**config.mk**
```make
export PLATFORM = ihp-sg13g2
export DESIGN_NAME = irq_controller
export DESIGN_NICKNAME = d
export VERILOG_FILES = /design/src/rtl/irq_controller.sv
export SDC_FILE = /design/constraint.sdc
export NUM_CORES = 1
export LEC_CHECK = 0
export BUFFER_PORTS_ARGS = -buffer_cell sg13g2_buf_2
export CAP_MARGIN = 20
export CORE_UTILIZATION = 54
export DETAILED_ROUTE_END_ITERATION = 8
export HOLD_SLACK_MARGIN = 0.05
export PLACE_DENSITY = 0.92
export SLEW_MARGIN = 20
export SYNTH_ARGS = -nofsm -noshare
export SYNTH_HDL_FRONTEND = slang
export SYNTH_SLANG_ARGS = --single-unit
```
**constraint.sdc**
```tcl
create_clock -name clk -period 1.82 [get_ports clk]
set_clock_uncertainty 0.1 [all_clocks]
set_input_delay 0.182 -clock clk [delete_from_list [all_inputs] [get_ports clk]]
set_output_delay 0.182 -clock clk [all_outputs]
set_load 0.005 [all_outputs]
```
**src/rtl/irq_controller.sv**
```systemverilog
// Vectored interrupt controller: edge capture, masking, fixed priority with
// in-service nesting, and a mode-2 style vector returned on CPU acknowledge.
module irq_controller #(
   parameter int N_SRC = 8
) (
   input  logic             clk,
   input  logic             rst_n,
   input  logic [N_SRC-1:0] src,
   input  logic             cfg_we,
   input  logic             cfg_addr,
   input  logic [7:0]       cfg_wdata,
   input  logic             int_ack,
   input  logic             reti,
   output logic             int_req,
   output logic [7:0]       vec,
   output logic             vec_valid,
   output logic [N_SRC-1:0] in_service
);

   typedef enum logic [1:0] {IDLE, REQ, VEC} state_e;

   state_e           state_q, state_d;
   logic [N_SRC-1:0] mask_q, mask_d;
   logic [N_SRC-1:0] pend_q, pend_d;
   logic [N_SRC-1:0] prev_q;
   logic [N_SRC-1:0] isv_q, isv_d;
   logic [3:0]       base_q, base_d;
   logic [2:0]       win_q, win_d;
   logic             req_q, vld_q;
   logic [7:0]       vec_q, vec_d;

   logic [N_SRC-1:0] elig;
   logic [N_SRC-1:0] isv_low;
   logic [N_SRC-1:0] win_oh;
   logic [2:0]       win_c;
   logic             any_elig;
   logic             blk;

   // A source is eligible only if no in-service bit sits at or above it in priority.
   always_comb begin
      blk  = 1'b0;
      elig = '0;
      for (int i = 0; i < N_SRC; i++) begin
         blk     = blk | isv_q[i];
         elig[i] = pend_q[i] & mask_q[i] & ~blk;
      end
   end

   always_comb begin
      win_c = '0;
      for (int i = N_SRC - 1; i >= 0; i--) begin
         if (elig[i]) win_c = 3'(i);
      end
   end

   assign any_elig = |elig;
   assign isv_low  = isv_q & (~isv_q + N_SRC'(1));
   assign win_oh   = N_SRC'(1) << win_q;

   always_comb begin
      state_d = state_q;
      win_d   = win_q;
      case (state_q)
         IDLE: if (any_elig) state_d = REQ;
         REQ: begin
            if (!any_elig) begin
               state_d = IDLE;
            end else if (int_ack) begin
               state_d = VEC;
               win_d   = win_c;
            end
         end
         VEC:     state_d = IDLE;
         default: state_d = IDLE;
      endcase
   end

   // New edges are OR-ed in after the service clear so a fresh edge wins.
   always_comb begin
      pend_d = pend_q;
      isv_d  = isv_q;
      if (state_q == VEC) pend_d = pend_d & ~win_oh;
      pend_d = pend_d | (src & ~prev_q & mask_q);
      if (reti) isv_d = isv_d & ~isv_low;
      if (state_q == VEC) isv_d = isv_d | win_oh;
   end

   always_comb begin
      mask_d = mask_q;
      base_d = base_q;
      if (cfg_we && !cfg_addr) mask_d = cfg_wdata[N_SRC-1:0];
      if (cfg_we && cfg_addr)  base_d = cfg_wdata[7:4];
   end

   // Vector byte is captured at acknowledge so a concurrent base write cannot leak in.
   assign vec_d = (state_d == VEC) ? {base_q, win_c, 1'b0} : 8'h00;

   always_ff @(posedge clk or negedge rst_n) begin
      if (!rst_n) begin
         state_q <= IDLE;
         mask_q  <= '0;
         pend_q  <= '0;
         prev_q  <= '0;
         isv_q   <= '0;
         base_q  <= '0;
         win_q   <= '0;
         req_q   <= 1'b0;
         vld_q   <= 1'b0;
         vec_q   <= '0;
      end else begin
         state_q <= state_d;
         mask_q  <= mask_d;
         pend_q  <= pend_d;
         prev_q  <= src;
         isv_q   <= isv_d;
         base_q  <= base_d;
         win_q   <= win_d;
         req_q   <= (state_d == REQ);
         vld_q   <= (state_d == VEC);
         vec_q   <= vec_d;
      end
   end

   assign int_req    = req_q;
   assign vec_valid  = vld_q;
   assign vec        = vec_q;
   assign in_service = isv_q;

endmodule

```
# Yosys cells after proc, flatten, opt, wreduce, memory -nomap -nowiden
# Index checks and enable logic that the tools add are counted.
[classes] add_sub_neg=1 n_eq_ne=4 n_shift=1 muxes=16 bitwise=42 reduce_logical=6
[op_table] op="8-bit AND" n=5
[op_table] op="8-bit two-way mux" n=4
[op_table] op="8-bit inverter" n=4
[op_table] op="3-bit two-way mux" n=8
[op_table] op="1-bit AND" n=16
[op_table] op="8-bit bitwise OR" n=2
[op_table] op="8-bit by 1-bit adder with 8-bit output, second input constant" n=1
[op_table] op="1-bit inverter" n=8
[op_table] op="8-bit OR reduction" n=1
[op_table] op="1-bit by 3-bit << shifter with 8-bit output, first input constant" n=1
[op_table] op="1-bit bitwise OR" n=7
[op_table] op="2-bit two-way mux" n=3
[op_table] op="2-bit by 1-bit equality test with 1-bit output, second input constant" n=2
[op_table] op="2-bit equality test, second input constant" n=2
[op_table] op="2-bit one-hot mux with 2 select lines" n=1
[op_table] op="3-bit AND reduction" n=1
[op_table] op="1-bit logical AND" n=2
[op_table] op="2-bit zero test" n=1
[op_table] op="1-bit zero test" n=1
[totals] regBits=51 in_bits=22 output_inout_bits=18 word_cells=80

# Logic depth before layout (Yosys ltp)
# Gate-level depths: netlist of the first run.
[logic_depth] ltp_word=18 mapped_depth=6 depth_no_buf=5

# Worst setup path before layout of the first run
# Ideal clock, no wire load.
[synth_path] kind="register to register" from="reg isv_q[7], in the netlist in_service[7]" to="reg win_q[0]" setup_ps=118 arrival_time_ps=934 required_time_ps=1602 setup_slack_ps=668 path_stages_with_launch=7 period_less_slack_ps=1152 path_cell_list="dfrbpq_1 -> nand3b_1 -> a21o_1 -> a221oi_1 -> o21ai_1 -> buf_4 -> mux2_1"
[synth_via] elab_chain_len=11 word_cells_on_any_way=13
[synth_rtl] element="start, declared" line="26" rtl="logic [N_SRC-1:0] isv_q, isv_d;"
[synth_rtl] element="start signal, assigned" line="115" rtl="isv_q <= isv_d;"
[synth_rtl] element="1-bit bitwise OR *" line="44" rtl="blk = blk | isv_q[i];"
[synth_rtl] element="1-bit inverter *" line="45" rtl="elig[i] = pend_q[i] & mask_q[i] & ~blk;"
[synth_rtl] element="1-bit AND *" line="45"
[synth_rtl] element="3-bit two-way mux (8 in a row)" line="52" rtl="if (elig[i]) win_c = 3'(i);"
[synth_rtl] element="end signal, assigned" line="117" rtl="win_q <= win_d;"
[synth_rtl] element="end, declared" line="28" rtl="logic [2:0] win_q, win_d;"
# Every way passes the cells marked *; elsewhere a longest branch is shown, timed or not.
# A chain may end at the register's enable or synchronous reset.

# Worst setup path after layout of the first run
[layout_path] from="reg isv_q[3], in the netlist in_service[3]" to="reg win_q[2]"
[layout_via] elab_chain_len=15 word_cells_on_any_way=25
[layout_rtl] element="1-bit bitwise OR *" line="44"
[layout_rtl] element="1-bit bitwise OR (4 in a row)" line="44"
[layout_rtl] element="1-bit inverter" line="45"
[layout_rtl] element="1-bit AND" line="45"
[layout_rtl] element="3-bit two-way mux (8 in a row)" line="52"
# Marks and branches as above.

==> results of run 1 <==
-- cells in the mapped netlist --
master / number
a221oi_1: 1
nor2_1: 9
buf_1: 2
mux2_1: 14
nand2_1: 20
and2_1: 3
o21ai_1: 26
nor4_1: 1
nor3_1: 2
nor4_2: 1
or2_1: 1
buf_4: 1
and3_1: 2
nand2b_1: 5
nor2b_1: 4
dfrbpq_1: 48
a21o_1: 6
tielo: 1
a21oi_1: 6
inv_1: 9
or3_1: 3
nand3b_1: 6
-- report_power, final --
part / switching, W / internal (W)
clock: 0.000210 / 0.000182
combinational: 0.000255 / 0.000265
sequential: 0.0000991 / 0.00167
total: 0.000564 / 0.00211
-- stage by stage --
step | std cells | hold slack [ps] | utilization
global placement | 215 | 147.2 | 0.6168
detailed placement | 215 | 149.8 | 0.6168
CTS | 238 | 50.18 | 0.6726
floorplan | 171 | 114.2 | -
global route | 242 | 77.52 | 0.6827
finish | 242 | 87.54 | 0.6827
-- cell type report --
cell class                      instances  area (µm²)  share of cell area
Sequential cell                        48        2351              0.5349
Multi-Input combinational cell        110        1154              0.2625
Timing Repair Buffer                   65       704.0              0.1601
Clock buffer                            9       130.6             0.02972
Inverter                                9       48.99             0.01114
Tie cell                                1       7.258            0.001651
-- worst max-delay path: cells and delay by family (launching register included) --
| kind | cells | cell delay (ps) |
|---|---|---|
| buffers and inverters | 1 | 150 |
| DFF | 1 | 220 |
| and+or+nand+nor | 2 | 320 |
| AOI/OAI and AO/OA | 3 | 550 |
-- routing by layer --
metal / up-vias / wire length, µm
Metal1: 769 / -
Metal2: 610 / 3158
Metal3: 19 / 2469
Metal4: 0 / 81
Metal5: - / 0
-- worst max-delay path by stage --
stage | from | end | slack, ps | cells past startpoint
after floorplan | in_service[7] | win_q[0] | 670 | 6
after global placement | in_service[3] | win_q[2] | 480 | 6
after detailed placement | in_service[3] | win_q[2] | 410 | 6
after CTS | in_service[3] | win_q[2] | 390 | 6
after global routing | mask_q[7] | win_q[2] | 240 | 6
final | in_service[3] | win_q[2] | 370 | 6
-- kinds of logic (layout without fill, tap and decap cells) --
| family | after synthesis | after routing | share of synthesized area |
|---|---|---|---|
| and+or+nand+nor | 57 | 57 | 0.1445 |
| buffers and inverters | 12 | 83 | 0.02173 |
| AOI/OAI and AO/OA | 39 | 39 | 0.1061 |
| muxes | 14 | 14 | 0.07074 |
| DFF | 48 | 48 | 0.6549 |
| other | 1 | 1 | 0.002021 |
-- flip-flops by register name, indices dropped and copies added, names as in the netlist --
name	flops
base_q	4
prev_q	8
state_q	2
mask_q	8
win_q	3
in_service	8
vec	7
pend_q	8
-- layout by cell type (no fill, tap or decap) --
master / netlist / layout
nor2b_1: 4 / 4
buf_2: 0 / 38
nor4_2: 1 / 1
nand2b_1: 5 / 5
nand2_1: 20 / 20
nor3_1: 2 / 2
inv_1: 9 / 9
nand3b_1: 6 / 6
or3_1: 3 / 3
and2_1: 3 / 3
buf_4: 1 / 9
a21o_1: 6 / 6
a21oi_1: 6 / 6
buf_1: 2 / 9
dlygate4sd3_1: 0 / 18
or2_1: 1 / 1
mux2_1: 14 / 14
tielo: 1 / 1
nor2_1: 9 / 9
nor4_1: 1 / 1
o21ai_1: 26 / 26
dfrbpq_1: 48 / 48
a221oi_1: 1 / 1
and3_1: 2 / 2
-- repair_timing --
item / in CTS / in global routing
endpoints found under the setup margin: 0 / 0
setup buffers: 0 / 0
endpoints found under the hold margin: 21 / 5
hold buffers: 14 / 4
==> impl_results.md, run 1 <==
- Slew Limit Fails: 0
- R2r startpoint: in_service[3]
- RSZ-0062 raised after global routing: false
- NumNets Final: 266
- Placement Cell Area: 3972 µm²
- PD cells: 608.9 nW/µm²
- DIE HEIGHT: 116.5 µm
- Drt total wl: 5.709 mm
- Die area: 13,580 µm²
- R2R Setup Slk: 370 ps
- Top cells by area, synth: dfrbpq_1 65%, mux2_1 7.1%, o21ai_1 6.6%
- Max-fanout violation count: 0
- Hold Crit Class: in2async
- CTS Buffer Depth: 2
- Clk Latency, worst-skew pair: 230 ps
- Synth area leader: dfrbpq_1
- Num CTS Buffers: 9
- Area grow syn2layout: 22.44%
- Max Clk Rate: 0.6896 GHz
- Syn nets: 193
- Crit path capture type: flop
- Via-per-instance ratio: 5.777
- Routed Antenna Nets: 0
- Global-route wire length before repair: 9.086 mm
- Grt peak-use layer: Metal2
- Initial Util: 0.5576
- Warnings from Yosys: 1
- Standard-cell row count: 21
- Max-Cap Viols: 0
- Drc violations: 0
- Slew Limit Headroom: 0.8799
- WP data required: 1830 ps
- Worst-path clk slew: 50 ps
- Fin crit period: 1450 ps
- CP cell instances: nor4_2 -> nand2b_1 -> a221oi_1 -> o21ai_1 -> buf_1 -> a21o_1
- Metal3 usage: 0.09016
- All-Layer GR Usage: 0.06054
- CTS tree: done
- Syn avg cell area: 21.00 µm²
- GR Layer Usage Metal2: 0.1617
- Metal4 Use GR: 0
- Place WS: 407.5 ps
- # IOs: 40
- Worst path slowest cell: o21ai_1
- N_taps: 0
- Core ar.: 6439 µm²
- Fillers: 287
- Gpl congestion: 0.4737
- Worst setup SP type: flop
- Sink Count: 48
- WL/cell: 23.59 µm
- Flops & latches, synth: 48
- VDD IR-drop max: 4.264 mV
- Synth top area share: 0.6549
- Grt ovf: 0
- Diodes inserted: 0
- Final setup fails: 0
- Crit-path max FO: 6
- Vias in the first global route: 1,483
- Sequential area share after synthesis: 0.6549
- CTS resizes: 0
- Cell Area, Synth: 3591 µm²
- Power Total: 0.002677 W
- Final period util: 0.7968
- CTS H-tree lvls: 3
- Largest net degree at the start of global routing: 9
- Worst r2r dst: win_q[2]
- Worst slew pin tran: 301.1 ps
- Initial DRC Count: 44
- Final Hold Fails: 0
- Cells after synthesis: 171
- Critical path class: reg2reg
- Chip width: 116.5 µm
- R2R depth: 6
- Drt first pass iters: 4
- Cell area after layout: 4396 µm²
- Synth unique cells: 22
- DP Wirelength: 4.347 mm
- Critical path data arrival time: 1460 ps
- Status: finished, final reports clean
- I/O Buffers: 38
- Layout cell share with drive strength beyond 1: 0.1983
- Worst stage delay on the critical path: 240 ps
- Pleak: 159.9 nW
- Total negative slack: 0 ps
- Root buffer cell: buf_4
- Final worst slack: 369.8 ps
- Initial antenna violation count: 0
- Vias: 1,398
Power figures use the tool's default switching activity.
==> run 2: changes to the inputs <==
==> constraint.sdc (replaced) <==
create_clock -name clk -period 1.35 [get_ports clk]
set_clock_uncertainty 0.1 [all_clocks]
set_input_delay 0.135 -clock clk [delete_from_list [all_inputs] [get_ports clk]]
set_output_delay 0.135 -clock clk [all_outputs]
set_load 0.005 [all_outputs]
==> impl_results.md, run 2 (synthesized netlist as in run 1, its figures left out) <==
- Largest net degree at the start of global routing: 9 (unchanged)
- Most frequent cells in the layout: 48 x dfrbpq_1, 42 x buf_2, 26 x o21ai_1, 20 x nand2_1, 19 x dlygate4sd3_1
- NumNets Final: 275 (+3.4%)
- Most common cell after layout, fill and taps aside: dfrbpq_1
- Vias in the first global route: 1,535 (+3.5%)
- Worst Setup SP: mask_q[7]
- WL/cell: 24.34 µm (+3.2%)
- # IOs: 40 (unchanged)
- Sink Count: 48 (unchanged)
- Hold Startpoint: cfg_we
- Crit-path max FO: 4 (-2)
- Slew Limit Headroom: 0.8977 (+0.01780)
- Grt ovf: 0 (unchanged)
- Final setup fails: 0 (unchanged)
- CTS H-tree lvls: 3 (unchanged)
- Max-fanout violation count: 0 (unchanged)
- Drt first pass iters: 4 (unchanged)
- Max Clk Rate: 0.7811 GHz (+13%)
- Num CTS Buffers: 9 (unchanged)
- Final period util: 0.9483 (+0.1515)
- DP Wirelength: 4.567 mm (+5.1%)
- VDD IR-drop max: 5.903 mV (+38%)
- Core ar.: 6439 µm² (unchanged)
- Critical path data arrival time: 1290 ps (-170 ps)
- Final Hold Fails: 0 (unchanged)
- Drt total wl: 6.110 mm (+7.0%)
- Clk Latency, worst-skew pair: 230 ps (about the same)
- Drc violations: 0 (unchanged)
- I/O Buffers: 38 (unchanged)
- Critical path class: reg2reg
- N_taps: 0 (unchanged)
- WP data required: 1360 ps (-470 ps)
- Via-per-instance ratio: 5.900 (+2.1%)
- Routed Antenna Nets: 0 (unchanged)
- R2r startpoint: mask_q[7]
- Initial DRC Count: 79 (+80%)
- Initial Util: 0.5576 (unchanged)
- Layout cell share with drive strength beyond 1: 0.2112 (+0.01281)
- Worst-path clk slew: 40 ps (about the same)
- Gpl congestion: 0.4712 (-0.53%)
- Die area: 13,580 µm² (unchanged)
- Fin crit period: 1280 ps (-170.0 ps)
- PD cells: 821.3 nW/µm² (+35%)
- All-Layer GR Usage: 0.06518 (+0.004639)
- Pleak: 153.7 nW (-3.9%)
- CTS Buffer Depth: 2 (unchanged)
- Standard-cell row count: 21 (unchanged)
- DIE HEIGHT: 116.5 µm (unchanged)
- Vias: 1,481 (+5.9%)
- Worst setup SP type: flop
- Slew Limit Fails: 0 (unchanged)
- Max-Cap Viols: 0 (unchanged)
- Crit path capture type: flop
- Chip width: 116.5 µm (unchanged)
- Layout Utilization: 0.6979 (+0.01521)
- Worst hold margin: 134.9 ps (+47.39 ps)
- Worst slew pin tran: 256.5 ps (-44.64 ps)
- Area grow syn2layout: 25.16%
- Global-route wire length before repair: 9.676 mm (+6.5%)
- Root buffer cell: buf_4
- Initial antenna violation count: 0 (unchanged)
- Status: finished, final reports clean
- CTS tree: done
- Diodes inserted: 0 (unchanged)
- Hold Crit Class: in2reg
-- run 2: changes by cell type in the layout (fill, tap and decap cells not counted), sizes merged --
cell / previous run / this run
buf: 56 / 64
dlygate4sd3: 18 / 19
-- run 2: metal layers --
layer	part of all wire	routed length [µm]	GRT usage
Metal2	0.57	3508	0.1799
Metal3	0.40	2430	0.09275
Metal5	0	0	0
Metal4	0.028	171	0
-- run 2: what timing repair did --
item	in CTS	in global routing
hold buffers	19	0
setup buffers	0	4
hold endpoints to repair	33	0
setup endpoints to repair	0	10
gates resized for setup	0	2
-- run 2: per-stage QoR --
step | cells | TNS (ps) | power [W] | instance area (µm²) | setup slack [ps]
6_report | 251 | 0 | 0.003691 | 4494 | 69.79
5_1_grt | 251 | -55.25 | 0.003865 | 4494 | -21.78
4_1_cts | 247 | 0 | 0.003648 | 4462 | 19.98
3_5_place_dp | 219 | 0 | 0.003092 | 4021 | 39.95
3_3_place_gp | 219 | 0 | 0.003058 | 4021 | 124.6
2_1_floorplan | 171 | 0 | 0.002826 | 3591 | 197.8
-- run 2: cell type report --
type	instances	area, µm²
flip-flops and latches	48	2351
fillers	299	1945
multi-input cells	110	1154
repair buffers	74	802.0
clock buffers	9	130.6
inverters	9	48.99
tie cells	1	7.258
-- run 2: worst max-delay path, cell delays in order, from the launching register on --
cell and delay, ps:
dfrbpq_1 200, nand3b_1 120, a21o_1 150, a221oi_1 220
o21ai_1 130, buf_2 120, mux2_1 130
-- run 2: worst paths after layout --
path	cells after the start	slack, ps	endpoint
setup / recovery	6	70	win_q[0]
hold / removal	3	130	base_q[0]
setup reg to reg	6	70	win_q[0]
hold reg to reg	1	160	pend_q[6]
max in group asynchronous	4	430	pend_q[1]
min in group asynchronous	2	420	pend_q[0]
-- run 2: report_power, final --
part | internal [W] | switching [W]
clock network | 0.000245 | 0.000280
logic | 0.000406 | 0.000383
registers | 0.00225 | 0.000131
total | 0.00290 | 0.000794
==> run 3: changes to the inputs <==
==> constraint.sdc (replaced) <==
create_clock -name clk -period 1.5 [get_ports clk]
set_clock_uncertainty 0.1 [all_clocks]
set_input_delay 0.15 -clock clk [delete_from_list [all_inputs] [get_ports clk]]
set_output_delay 0.15 -clock clk [all_outputs]
set_load 0.005 [all_outputs]
==> impl_results.md, run 3 (synthesized netlist as in run 1, its figures left out) <==
- Most common cell after layout, fill and taps aside: dfrbpq_1
- DIE HEIGHT: 116.5 µm (unchanged)
- Die area: 13,580 µm² (unchanged)
- Post-Layout Cell Count: 247 (-1.6%)
- Crit path capture type: flop
- Drt first pass iters: 4 (unchanged)
- CP cell instances: nor4_2 -> nand2b_1 -> a221oi_1 -> o21ai_1 -> buf_2 -> buf_1 -> nor2_1
- Final worst slack: 162.4 ps (+92.60 ps)
- Routed Antenna Nets: 0 (unchanged)
- VDD IR-drop max: 6.857 mV (+16%)
- Chip width: 116.5 µm (unchanged)
- Crit-path max FO: 6 (+2)
- Worst-path clk slew: 50 ps (about the same)
- Layout Utilization: 0.6886 (-0.009298)
- Sink Count: 48 (unchanged)
- Clk Latency, worst-skew pair: 220 ps (about the same)
- Worst setup SP type: flop
- Place WS: 120.3 ps (+80.31 ps)
- Root buffer cell: buf_4
- Slew Limit Fails: 0 (unchanged)
- PD cells: 737.4 nW/µm² (-10%)
- Vias in the first global route: 1,531 (-0.26%)
- # IOs: 40 (unchanged)
- Vias: 1,454 (-1.8%)
- Largest net degree at the start of global routing: 9 (unchanged)
- Worst hold margin: 153.1 ps (+18.18 ps)
- CTS H-tree lvls: 3 (unchanged)
- Standard-cell row count: 21 (unchanged)
- Placed Instances: 218 (-0.46%)
- Num CTS Buffers: 9 (unchanged)
- Initial DRC Count: 78 (-1.3%)
- Critical path data arrival time: 1340 ps (+50 ps)
- R2R depth: 7 (+1)
- R2R Setup Slk: 160 ps (+90 ps)
- Hold Startpoint: cfg_we
- Critical path class: reg2reg
- Slew Limit Headroom: 0.8892 (-0.008551)
- Drt total wl: 6.003 mm (-1.8%)
- Worst r2r dst: vec[5]
- All-Layer GR Usage: 0.06428 (-0.0008979)
- Pleak: 159.7 nW (+3.9%)
- Status: finished, final reports clean
- Max-Cap Viols: 0 (unchanged)
- NumNets Final: 271 (-1.5%)
- WP data required: 1500 ps (+140 ps)
- R2r startpoint: in_service[3]
- Fin crit period: 1338 ps (+57.40 ps)
- Worst stage delay on the critical path: 230 ps (about the same)
- WHS Path Cells: 3 (unchanged)
- Final setup fails: 0 (unchanged)
- Layout cell share with drive strength beyond 1: 0.1984 (-0.01277)
- Max-fanout violation count: 0 (unchanged)
- Global-route wire length before repair: 9.604 mm (-0.74%)
- Worst Hold End: base_q[2]
- CTS tree: done
- Final Hold Fails: 0 (unchanged)
- Max Clk Rate: 0.7476 GHz (-4.3%)
- Area grow syn2layout: 23.50%
- DP Wirelength: 4.529 mm (-0.83%)
- Worst path slowest cell: dfrbpq_1
- Diodes inserted: 0 (unchanged)
- Hold Crit Class: in2reg
- Initial antenna violation count: 0 (unchanged)
- Total negative slack: 0 ps (unchanged)
- Worst slew pin tran: 277.9 ps (+21.44 ps)
- WL/cell: 24.30 µm (-0.16%)
- RSZ-0062 raised after global routing: false
- CTS Buffer Depth: 2 (unchanged)
- Gpl congestion: 0.4704 (-0.17%)
- Grt ovf: 0 (unchanged)
- Via-per-instance ratio: 5.887 (-0.23%)
- Drc violations: 0 (unchanged)
- Most frequent cells in the layout: 48 x dfrbpq_1, 39 x buf_2, 26 x o21ai_1, 20 x nand2_1, 18 x dlygate4sd3_1
- Initial Util: 0.5576 (unchanged)
- I/O Buffers: 38 (unchanged)
- CTS resizes: 0 (unchanged)
- Core ar.: 6439 µm² (unchanged)
- N_taps: 0 (unchanged)
- Final period util: 0.8917 (-0.05657)
run 3: cell types whose count changed in the layout (fill, tap and decap cells not counted), sizes merged:
cell         before  now
dlygate4sd3      19   18
buf              64   61
run 3: cell type report:
cell class	instances	area (µm²)
repair buffers	70	742.1
inverters	9	48.99
multi-input cells	110	1154
fillers	285	2005
tie cells	1	7.258
clock buffers	9	130.6
flip-flops and latches	48	2351
run 3: worst max-delay path by stage:
stage / start / cells after the start / endpoint / slack (ps)
4_1_cts: in_service[0] / 5 / win_q[0] / 100
6_report: in_service[3] / 7 / vec[5] / 160
3_3_place_gp: in_service[0] / 5 / win_q[0] / 200
3_5_place_dp: in_service[0] / 5 / win_q[0] / 120
5_1_grt: mask_q[7] / 7 / vec[6] / 60
2_1_floorplan: in_service[7] / 6 / win_q[0] / 350
run 3: stage by stage:
| stage | power, W | area [µm²] |
|---|---|---|
| floorplan | 0.002544 | 3591 |
| global placement | 0.002739 | 3993 |
| detailed placement | 0.002768 | 3993 |
| CTS | 0.003277 | 4418 |
| global route | 0.003420 | 4434 |
| finish | 0.003270 | 4434 |
run 3: critical path, delay by kind of cell, from the launching register on:
family / cells / cell delay, ps
flip-flops: 1 / 230
AND/OR/NAND/NOR: 3 / 370
AO/OA/AOI/OAI: 2 / 300
buffers and inverters: 2 / 220
run 3: repair_timing:
action	in CTS	in global routing
endpoints found under the hold margin	30	0
hold buffers	18	0
setup buffers	0	2
endpoints found under the setup margin	0	6
run 3: metal layers:
metal | wire [µm] | up-vias | part of all wire | track usage
Metal1 | - | 776 | - | -
Metal3 | 2476 | 33 | 0.41 | 0.09041
Metal5 | 0 | - | 0 | 0
Metal2 | 3213 | 645 | 0.54 | 0.1789
Metal4 | 312 | 0 | 0.052 | 0
run 3: report_power, final:
part / total [W] / internal (W) / switching [W]
logic: 0.000649 / 0.000330 / 0.000319
registers: 0.00214 / 0.00202 / 0.000120
clock network: 0.000480 / 0.000221 / 0.000259
